[src/rtl/unit_sel_encoder_if.sv]
// Handshake bundle between the ALU sub-units, the unit-select encoder and write-back.
// Input side (in_*) is a valid/ready push port; output side (out_*) is a valid/ready pop port.
interface unit_sel_encoder_if #(
  parameter int unsigned N_IN   = 4,
  parameter int unsigned ID_W   = 2,
  parameter int unsigned DATA_W = 16
);
  logic              in_vld;
  logic [N_IN-1:0]   in_onehot;
  logic [DATA_W-1:0] in_data;
  logic              in_rdy;
  logic              out_vld;
  logic [ID_W-1:0]   out_id;
  logic [DATA_W-1:0] out_data;
  logic              out_err;
  logic              out_rdy;

  modport master (
    output in_vld, in_onehot, in_data, out_rdy,
    input  in_rdy, out_vld, out_id, out_data, out_err
  );

  modport slave (
    input  in_vld, in_onehot, in_data, out_rdy,
    output in_rdy, out_vld, out_id, out_data, out_err
  );
endinterface

[src/rtl/unit_sel_encoder.sv]
// Encodes one-hot sub-unit done flags into a binary unit ID and queues {id, data, err}
// in a 2-entry buffer toward write-back; also counts accepted malformed flag vectors.
module unit_sel_encoder #(
  parameter int unsigned N_IN      = 4,
  parameter int unsigned ID_W      = 2,
  parameter int unsigned DATA_W    = 16,
  parameter int unsigned ERR_CNT_W = 8
) (
  input  logic                 clk,
  input  logic                 rst_n,
  unit_sel_encoder_if.slave    bus,
  output logic [ERR_CNT_W-1:0] err_cnt
);

  typedef struct packed {
    logic [ID_W-1:0]   id;
    logic [DATA_W-1:0] data;
    logic              err;
  } entry_t;

  typedef enum logic [1:0] {EMPTY, ONE, FULL} state_t;

  state_t                 state_q, state_d;
  entry_t                 head_q, head_d;
  entry_t                 tail_q, tail_d;
  logic                   out_vld_q, out_vld_d;
  logic                   in_rdy_q, in_rdy_d;
  logic [ERR_CNT_W-1:0]   err_cnt_q, err_cnt_d;
  entry_t                 enc_c;
  logic                   push_c, pop_c;

  assign push_c = bus.in_vld && in_rdy_q;
  assign pop_c  = out_vld_q && bus.out_rdy;

  // Priority encoder: lowest set bit wins; anything but exactly one bit flags an error.
  always_comb begin
    logic found;
    logic multi;
    found      = 1'b0;
    multi      = 1'b0;
    enc_c.id   = '0;
    enc_c.data = bus.in_data;
    for (int i = 0; i < int'(N_IN); i++) begin
      if (bus.in_onehot[i]) begin
        if (!found) begin
          enc_c.id = ID_W'(i);
          found    = 1'b1;
        end else begin
          multi = 1'b1;
        end
      end
    end
    enc_c.err = !found || multi;
  end

  // Occupancy FSM; head_q is always the presented entry, cleared when the buffer drains.
  always_comb begin
    state_d   = state_q;
    head_d    = head_q;
    tail_d    = tail_q;
    err_cnt_d = err_cnt_q;
    unique case (state_q)
      EMPTY: begin
        if (push_c) begin
          head_d  = enc_c;
          state_d = ONE;
        end
      end
      ONE: begin
        unique case ({push_c, pop_c})
          2'b10: begin
            tail_d  = enc_c;
            state_d = FULL;
          end
          2'b01: begin
            head_d  = '0;
            state_d = EMPTY;
          end
          2'b11:   head_d = enc_c;
          default: ;
        endcase
      end
      FULL: begin
        if (pop_c) begin
          head_d  = tail_q;
          tail_d  = '0;
          state_d = ONE;
        end
      end
      default: begin
        head_d  = '0;
        tail_d  = '0;
        state_d = EMPTY;
      end
    endcase
    if (push_c && enc_c.err && (err_cnt_q != {ERR_CNT_W{1'b1}})) begin
      err_cnt_d = err_cnt_q + ERR_CNT_W'(1);
    end
    out_vld_d = (state_d != EMPTY);
    in_rdy_d  = (state_d != FULL);
  end

  always_ff @(posedge clk or negedge rst_n) begin
    if (!rst_n) begin
      state_q   <= EMPTY;
      head_q    <= '0;
      tail_q    <= '0;
      out_vld_q <= 1'b0;
      in_rdy_q  <= 1'b1;
      err_cnt_q <= '0;
    end else begin
      state_q   <= state_d;
      head_q    <= head_d;
      tail_q    <= tail_d;
      out_vld_q <= out_vld_d;
      in_rdy_q  <= in_rdy_d;
      err_cnt_q <= err_cnt_d;
    end
  end

  assign bus.in_rdy   = in_rdy_q;
  assign bus.out_vld  = out_vld_q;
  assign bus.out_id   = head_q.id;
  assign bus.out_data = head_q.data;
  assign bus.out_err  = head_q.err;
  assign err_cnt      = err_cnt_q;

endmodule

[src/flat_wrapper.sv]
// flat-port wrapper written by rule: the top's interface ports become plain ports
module unit_sel_encoder_flat 
#(
  parameter int unsigned N_IN      = 4,
  parameter int unsigned ID_W      = 2,
  parameter int unsigned DATA_W    = 16,
  parameter int unsigned ERR_CNT_W = 8
)
  (clk, rst_n, err_cnt, bus_in_vld, bus_in_onehot, bus_in_data, bus_out_rdy, bus_in_rdy, bus_out_vld, bus_out_id, bus_out_data, bus_out_err);
  unit_sel_encoder_if #(.N_IN(N_IN), .ID_W(ID_W), .DATA_W(DATA_W)) bus_i ();
  input  logic clk;
  input  logic rst_n;
  output logic [ERR_CNT_W-1:0] err_cnt;
  input wire logic [$bits(bus_i.in_vld)-1:0] bus_in_vld;
  input wire logic [$bits(bus_i.in_onehot)-1:0] bus_in_onehot;
  input wire logic [$bits(bus_i.in_data)-1:0] bus_in_data;
  input wire logic [$bits(bus_i.out_rdy)-1:0] bus_out_rdy;
  output wire logic [$bits(bus_i.in_rdy)-1:0] bus_in_rdy;
  output wire logic [$bits(bus_i.out_vld)-1:0] bus_out_vld;
  output wire logic [$bits(bus_i.out_id)-1:0] bus_out_id;
  output wire logic [$bits(bus_i.out_data)-1:0] bus_out_data;
  output wire logic [$bits(bus_i.out_err)-1:0] bus_out_err;
  assign bus_i.in_vld = bus_in_vld;
  assign bus_i.in_onehot = bus_in_onehot;
  assign bus_i.in_data = bus_in_data;
  assign bus_i.out_rdy = bus_out_rdy;
  assign bus_in_rdy = bus_i.in_rdy;
  assign bus_out_vld = bus_i.out_vld;
  assign bus_out_id = bus_i.out_id;
  assign bus_out_data = bus_i.out_data;
  assign bus_out_err = bus_i.out_err;
  unit_sel_encoder #(.N_IN(N_IN), .ID_W(ID_W), .DATA_W(DATA_W), .ERR_CNT_W(ERR_CNT_W)) u_core (.clk(clk), .rst_n(rst_n), .bus(bus_i), .err_cnt(err_cnt));
endmodule
[config.mk]
export PLATFORM = ihp-sg13g2
export DESIGN_NAME = unit_sel_encoder_flat
export DESIGN_NICKNAME = d
export VERILOG_FILES = /design/src/rtl/unit_sel_encoder_if.sv /design/src/rtl/unit_sel_encoder.sv /design/src/flat_wrapper.sv
export SDC_FILE = /design/constraint.sdc
export NUM_CORES = 1
export LEC_CHECK = 0
export BUFFER_PORTS_ARGS = -buffer_cell sg13g2_buf_2
export CORE_AREA = 20 20 132 162
export CTS_BUF_LIST = sg13g2_buf_2
export DETAILED_ROUTE_END_ITERATION = 8
export DIE_AREA = 0 0 152 182
export GPL_TIMING_DRIVEN = 0
export MAX_ROUTING_LAYER = Metal4
export PLACE_DENSITY_LB_ADDON = 0.2
export SLEW_MARGIN = 20
export SYNTH_ARGS = -nofsm -noshare
export SYNTH_HDL_FRONTEND = slang
export SYNTH_SLANG_ARGS = --single-unit
export TNS_END_PERCENT = 10
[constraint.sdc]
create_clock -name clk -period 2.75 [get_ports clk]
set_input_delay 0.1375 -clock clk [delete_from_list [all_inputs] [get_ports clk]]
set_output_delay 0.1375 -clock clk [all_outputs]
set_load 0.01 [all_outputs]
[ihp-sg13g2_excerpts/config.mk]
# Some lines of ihp-sg13g2/config.mk
# The design's config.mk overrides what is set with ?=.
export DONT_USE_CELLS += \
sg13g2_lgcp_1 \
sg13g2_sighold \
sg13g2_slgcp_1 \
sg13g2_dfrbp_2
export IO_PLACER_V ?= Metal2
export IO_PLACER_H ?= Metal3
export MIN_ROUTING_LAYER    ?= Metal2
export MAX_ROUTING_LAYER    ?= Metal5
[ihp-sg13g2_excerpts/tech.lef]
# Some lines of ihp-sg13g2/lef/sg13g2_tech.lef
LAYER Metal2
  TYPE ROUTING ;
  DIRECTION VERTICAL ;
  PITCH 0.48 ;
  WIDTH 0.20 ;
END Metal2
LAYER Metal3
  TYPE ROUTING ;
  DIRECTION HORIZONTAL ;
  PITCH 0.42 ;
  WIDTH 0.20 ;
END Metal3
LAYER Metal4
  TYPE ROUTING ;
  DIRECTION VERTICAL ;
  PITCH 0.48 ;
  WIDTH 0.20 ;
END Metal4
LAYER Metal5
  TYPE ROUTING ;
  DIRECTION HORIZONTAL ;
  PITCH 0.42 ;
  WIDTH 0.20 ;
END Metal5
# Some lines of ihp-sg13g2/lef/sg13g2_stdcell.lef
SITE CoreSite
  CLASS CORE ;
  SIZE 0.48 BY 3.78 ;
END CoreSite
[ihp-sg13g2_excerpts/setRC.tcl]
# Some lines of ihp-sg13g2/setRC.tcl
# Resistance in kohm and capacitance in pF, per um of wire. Final timing uses extracted values instead.
set_layer_rc -layer Metal2 -resistance 2.53519E-03 -capacitance 1.69121E-04
set_layer_rc -layer Metal3 -resistance 1.54329E-03 -capacitance 1.82832E-04
set_layer_rc -layer Metal4 -resistance 6.31424E-04 -capacitance 1.66454E-04
set_layer_rc -layer Metal5 -resistance 6.84051E-04 -capacitance 8.57431E-05
set_wire_rc -signal -resistance 2.07259E-03 -capacitance 1.73072E-04
set_wire_rc -clock -resistance 2.48603E-03 -capacitance 1.44812E-04
[ihp-sg13g2_excerpts/cells.lib]
/* Parts of the Liberty data used for synthesis and timing (excerpt, values as in the source). It
   holds, for a selection of cell families, the type with the most total area after synthesis. It
   also covers part of the worst setup path after synthesis. Some of that path's arcs have their
   delay table, with only the index points near the path's slews and loads. Of an arc's conditions,
   only those that set its delay on the path are kept. Everything else is left out. */
/* ihp-sg13g2/lib/sg13g2_stdcell_typ_1p20V_25C.lib */
library (sg13g2_stdcell_typ_1p20V_25C) {
  delay_model : table_lookup;
  capacitive_load_unit (1,pf);
  leakage_power_unit : "1pW";
  time_unit : "1ns";
  voltage_unit : "1V";
  input_threshold_pct_fall : 50;
  input_threshold_pct_rise : 50;
  nom_temperature : 25;
  nom_voltage : 1.2;
  output_threshold_pct_fall : 50;
  output_threshold_pct_rise : 50;
  slew_lower_threshold_pct_fall : 20;
  slew_lower_threshold_pct_rise : 20;
  slew_upper_threshold_pct_fall : 80;
  slew_upper_threshold_pct_rise : 80;
  operating_conditions (sg13g2_stdcell_typ_1p20V_25C) {
    process : 1;
    temperature : 25;
    voltage : 1.2;
  }
  lu_table_template (TIMING_DELAY_7x7ds1) {
    variable_1 : input_net_transition;
    variable_2 : total_output_net_capacitance;
  }
  cell (sg13g2_a21oi_1) {
    area : 9.072;
    pin (Y) {
      direction : "output";
      function : "!((A1*A2)+B1)";
      timing () {
        related_pin : "A1";
        timing_sense : negative_unate;
        timing_type : combinational;
        cell_fall (TIMING_DELAY_7x7ds1) {
          index_1 ("0.0186, 0.0966");
          index_2 ("0.001, 0.0234");
          values ( \
            "0.0394872, 0.134277", \
            "0.0686326, 0.176287" \
          );
        }
      }
    }
    pin (A1) {
      direction : "input";
      capacitance : 0.00301392;
    }
    pin (A2) {
      direction : "input";
      capacitance : 0.00304949;
    }
    pin (B1) {
      direction : "input";
      capacitance : 0.00287829;
    }
  }
  cell (sg13g2_a221oi_1) {
    area : 14.5152;
    pin (Y) {
      direction : "output";
      function : "!((A1*A2)+(B1*B2)+C1)";
      timing () {
        related_pin : "B1";
        timing_sense : negative_unate;
        timing_type : combinational;
        when : "(A1 * !A2 * B2 * !C1)";
        cell_rise (TIMING_DELAY_7x7ds1) {
          index_1 ("0.0186, 0.0966, 0.174");
          index_2 ("0.001, 0.0234");
          values ( \
            "0.0954356, 0.296232", \
            "0.122105, 0.32595", \
            "0.141586, 0.351917" \
          );
        }
      }
    }
    pin (A1) {
      direction : "input";
      capacitance : 0.00296655;
    }
    pin (A2) {
      direction : "input";
      capacitance : 0.00300247;
    }
    pin (B1) {
      direction : "input";
      capacitance : 0.00292453;
    }
    pin (B2) {
      direction : "input";
      capacitance : 0.00302059;
    }
    pin (C1) {
      direction : "input";
      capacitance : 0.0028559;
    }
  }
  cell (sg13g2_a22oi_1) {
    area : 10.8486;
    cell_leakage_power : 138.865;
    pin (Y) {
      direction : "output";
      function : "!((A1*A2)+(B1*B2))";
    }
    pin (A1) {
      direction : "input";
      capacitance : 0.00310361;
    }
    pin (A2) {
      direction : "input";
      capacitance : 0.00309569;
    }
    pin (B1) {
      direction : "input";
      capacitance : 0.00303787;
    }
    pin (B2) {
      direction : "input";
      capacitance : 0.00301539;
    }
  }
  cell (sg13g2_and2_1) {
    area : 9.072;
    pin (X) {
      direction : "output";
      function : "(A*B)";
      timing () {
        related_pin : "A";
        timing_sense : positive_unate;
        timing_type : combinational;
        cell_rise (TIMING_DELAY_7x7ds1) {
          index_1 ("0.0186, 0.0966");
          index_2 ("0.001, 0.0234");
          values ( \
            "0.0662975, 0.135082", \
            "0.0984872, 0.168245" \
          );
        }
      }
    }
    pin (A) {
      direction : "input";
      capacitance : 0.00254256;
    }
    pin (B) {
      direction : "input";
      capacitance : 0.00253612;
    }
  }
  cell (sg13g2_buf_2) {
    area : 9.072;
    pin (X) {
      direction : "output";
      function : "A";
      timing () {
        related_pin : "A";
        timing_sense : positive_unate;
        timing_type : combinational;
        cell_rise (TIMING_DELAY_7x7ds1) {
          index_1 ("0.0186, 0.0966, 0.174, 0.3294");
          index_2 ("0.001, 0.0468");
          values ( \
            "0.0560683, 0.126202", \
            "0.0935084, 0.164723", \
            "0.117733, 0.190429", \
            "0.152792, 0.229717" \
          );
        }
      }
    }
    pin (A) {
      direction : "input";
      capacitance : 0.00261926;
    }
  }
  cell (sg13g2_dfrbpq_1) {
    area : 48.9888;
    cell_leakage_power : 510.516;
    pin (Q) {
      direction : "output";
      function : "IQ";
      timing () {
        related_pin : "CLK";
        timing_sense : non_unate;
        timing_type : rising_edge;
        cell_rise (TIMING_DELAY_7x7ds1) {
          index_1 ("0.0186, 0.0966, 0.174");
          index_2 ("0.001, 0.0234");
          values ( \
            "0.156312, 0.221556", \
            "0.193883, 0.259702", \
            "0.219552, 0.28525" \
          );
        }
      }
    }
    pin (CLK) {
      direction : "input";
      capacitance : 0.00276968;
    }
    pin (D) {
      direction : "input";
      capacitance : 0.00141962;
    }
    pin (RESET_B) {
      direction : "input";
      capacitance : 0.00508666;
    }
    ff (IQ,IQN) {
      clear : "RESET_B'";
      clocked_on : "CLK";
      next_state : "D";
    }
  }
  cell (sg13g2_nor2_1) {
    area : 7.2576;
    cell_leakage_power : 82.9235;
    pin (Y) {
      direction : "output";
      function : "!(A+B)";
      timing () {
        related_pin : "B";
        timing_sense : negative_unate;
        timing_type : combinational;
        cell_fall (TIMING_DELAY_7x7ds1) {
          index_1 ("0.0186, 0.0966, 0.174");
          index_2 ("0.001, 0.0234");
          values ( \
            "0.0219387, 0.0737406", \
            "0.0431965, 0.119781", \
            "0.0545436, 0.154157" \
          );
        }
      }
    }
    pin (A) {
      direction : "input";
      capacitance : 0.00304068;
    }
    pin (B) {
      direction : "input";
      capacitance : 0.00291906;
    }
  }
}
* The excerpt's cells in the synthesized netlist *
instances and area
  library cell                   number  area of all instances (µm²)
  dfrbpq_1                       50      2449.4
  a22oi_1                        38      412.2
  nor2_1                         31      225.0
  a21oi_1                        23      208.7
  buf_2                          6       54.4
  and2_1                         2       18.1
  a221oi_1                       1       14.5
  types not in the excerpt (17)  79      723.9
  total                          230     4106.4

* Slew, load and delay along the worst setup path after synthesis *
OpenSTA, ideal clock, no wires.

start of the path
  kind = register to register
  clock arrival at the launching flip-flop = 0.0000 ns

arcs
  library cell  arc       edge in and out  input slew (ns)  load capacitance (pF)  arc delay (ns)
  dfrbpq_1      CLK to Q  rise to rise     0.0000           0.0155                 0.1894
  and2_1        A to X    rise to rise     0.0727           0.0156                 0.1338
  nor2_1        B to Y    rise to fall     0.0758           0.0029                 0.0436
  a221oi_1      B1 to Y   fall to rise     0.0280           0.0050                 0.1342
  buf_2         A to X    rise to rise     0.1324           0.0353                 0.1586
  buf_2         A to X    rise to rise     0.0838           0.0299                 0.1321
  a21oi_1       A1 to Y   rise to fall     0.0725           0.0014                 0.0616

at the end point
  arrival = 0.8532 ns
  data required time = 2.6253 ns
  path slack = 1.7720 ns

==> impl_results.md <==
* Final #Nets at 339
* Synthesized area per cell at 17.9 um2
* Sequential share of the synthesized area at 0.596
* Max-fanout violation count at 0
* Overflow after GRT at 0
* Well tap count at 0
* Achievable frequency at 594 MHz
* N_diodes at 0
* Drt via density at 5.89
* Synthesis warning total at 1
* Clock transition at the registers of the reported paths at 90 ps
* Final hold slack at 28.6 ps
* R2r worst-path depth at 9
* Most common cell after layout, fill and taps aside: buf_2
* Max-cap violations at 0
* Layout area overhead at 18.2%
* Vias in the first global route at 2063
* Status: finished clean
* Final WS setup at 1070 ps
* Final hold vios at 0
* Tightest Pin Transition at 349 ps
* Worst r2r src: u_core.state_q[1]$_DFF_PN0_
* Core box area at 0.0152 mm2
* WHS Endpoint: u_core.tail_q[16]$_DFFE_PN0P_
* Clk_skew at 19.5 ps
* First-pass GRT wire length at 14000 um
* Post-Place Cells at 304
* Worst slack, placed at 1090 ps
* Final HPWL DP at 7120 um
* Startpoint types: flip-flop
* Most frequent cells in the layout: buf_2, dfrbpq_1, a22oi_1
* Hold path startpoint: bus_in_data[15]
* Pin count of the biggest net entering global routing at 9
* Post-route ant nets at 0
* I/O pin count at 53
* Setup crit end kind: flip-flop
* Root Driver: buf_2
* Initial DRT Pass Iterations at 4
* Cells resized by post-CTS repair at 0
* Die width at 152 um
* CP arrival at 1830 ps
* Distinct cells, synth at 24
* Syn Inst Count at 230
* Worst skew pair latency at 280 ps
* Iter 0 DRT Violations at 67
* WL/cell at 28.8 um
* Min Tclk post-route at 1680 ps
* Non-filler cells, final at 319
* #FFs+latches synth at 50
* P per Cell Area at 561 mW/mm2
* Max Slew Vio Count at 0
* I/O Buffers at 52
* Dominant synthesized flop cell: dfrbpq_1
* RSZ-0062 raised after global routing: no
* Leakage at 662 nW
* Final period utilization at 0.612
* Rel. slew slack at 0.861
* Routed wl Metal3 at 4190 um
* Total CTS buffers at 9
* Final Wtd Congestion at 0.629
* Die Y-Extent at 182 um
* Initial antenna violation count at 0
* Reg2Reg Capture Point: u_core.bus.out_data[13]$_DFFE_PN0P_
* Hold depth at 3
* Tot GR Track Use at 0.0650
* Synth Cell Area at 0.00411 mm2
* Vias at 1878
* Routed wire length at 9200 um
* Clock sinks at 50
* Fillers at 1038
* Initial Util at 0.270
* Metal4 wire len at 34 um
* # DRC at 0
* Critical-path maximum fanout at 8
* Setup TNS at 0 ps
* Row cnt at 36
* Crit path kind: reg -> reg
* Htree depth at 3
* Final setup viols at 0
* Hold Crit Class: in -> reg
* Metal2 WL at 4980 um
* Setup bufs post-CTS at 0
* Worst ir drop on vdd at 5.52 mV
* Hold_buf cts at 0
* Post-Syn Nets at 254
* CTS tree: done
* Worst Path Required at 2890 ps
* Share of cells above drive strength 1 at 0.226
* R2R Setup Slk at 1070 ps
* Die area at 0.0277 mm2
* Worst-case clock buffer depth at 2
-- sequential cells by signal (all words and copies together), names as in the netlist --
register and cells:
u_core.bus.out_id 2, u_core.state_q 2, u_core.tail_q 19, u_core.bus.out_vld 1, u_core.bus.in_rdy 1, u_core.bus.out_err 1
u_core.bus.out_data 16, u_core.err_cnt 8
-- report_power, final --
part | switching, W | internal [W]
registers | 0.000104 | 0.00145
logic | 0.000539 | 0.000400
clock network | 0.000163 | 0.0000718
-- layout make-up --
type	instances	area (um2)	area share
timing repair buffer	74	631	0.130
inverter	25	136	0.0280
sequential	50	2450	0.505
buffer	12	138	0.0284
clock inverter	6	32.7	0.00673
multi-input combinational	143	1380	0.285
clock buffer	9	81.6	0.0168
-- how the worst max path moves through the flow --
| stage | slack, ps | startpoint | end |
|---|---|---|---|
| after global routing | 910 | u_core.state_q[1]$_DFF_PN0_ | u_core.bus.out_data[11]$_DFFE_PN0P_ |
| after detailed placement | 1090 | u_core.state_q[1]$_DFF_PN0_ | u_core.bus.out_data[10]$_DFFE_PN0P_ |
| after CTS | 1040 | u_core.state_q[1]$_DFF_PN0_ | u_core.bus.out_err$_DFFE_PN0P_ |
| after floorplan | 1770 | u_core.bus.out_vld$_DFF_PN0_ | u_core.bus.out_data[10]$_DFFE_PN0P_ |
| after global placement | 1530 | u_core.state_q[0]$_DFF_PN0_ | u_core.tail_q[17]$_DFFE_PN0P_ |
| final | 1070 | u_core.state_q[1]$_DFF_PN0_ | u_core.bus.out_data[13]$_DFFE_PN0P_ |
-- logic make-up (layout without fill, tap and decap cells) --
| kind of cell | count (synthesis) | count (layout) | share of synthesized area |
|---|---|---|---|
| compound gates | 74 | 74 | 0.184 |
| xor+xnor | 3 | 3 | 0.0106 |
| buf+inv | 37 | 126 | 0.0667 |
| flops | 50 | 50 | 0.596 |
| mux | 5 | 5 | 0.0221 |
| simple gates | 61 | 61 | 0.120 |
-- per-stage QoR --
step / utilization / total power [W] / instance area [um2]
finish: 0.319 / 0.00272 / 4850
global route: 0.319 / 0.00290 / 4850
CTS: 0.319 / 0.00276 / 4850
detailed placement: 0.311 / 0.00253 / 4740
global placement: 0.301 / 0.00246 / 4580
floorplan: - / 0.00211 / 4110
-- per-layer routing --
metal | GRT usage | part of all wire
Metal3 | 0.0749 | 0.46
Metal2 | 0.117 | 0.54
Metal5 | - | 0
Metal4 | 0 | 0.0037
-- cells in the mapped netlist (all sizes together), types with 4 or more instances --
| library cell | instances | area, um2 |
|---|---|---|
| a21oi | 24 | 223 |
| a22oi | 38 | 412 |
| buf | 12 | 138 |
| dfrbpq | 50 | 2450 |
| inv | 25 | 136 |
| mux2 | 5 | 90.7 |
| nand2 | 7 | 50.8 |
| nand2b | 4 | 36.3 |
| nor2 | 31 | 225 |
| nor2b | 7 | 63.5 |
| nor3 | 6 | 61.7 |
| o21ai | 9 | 81.6 |
-- critical path, cell delays in order (launching register included) --
cell	delay [ps]
dfrbpq_1	200
buf_4	80
buf_1	130
nor2b_1	130
a221oi_1	200
buf_2	140
buf_1	190
buf_2	150
buf_1	200
a21oi_1	110
Power figures use the tool's default switching activity.
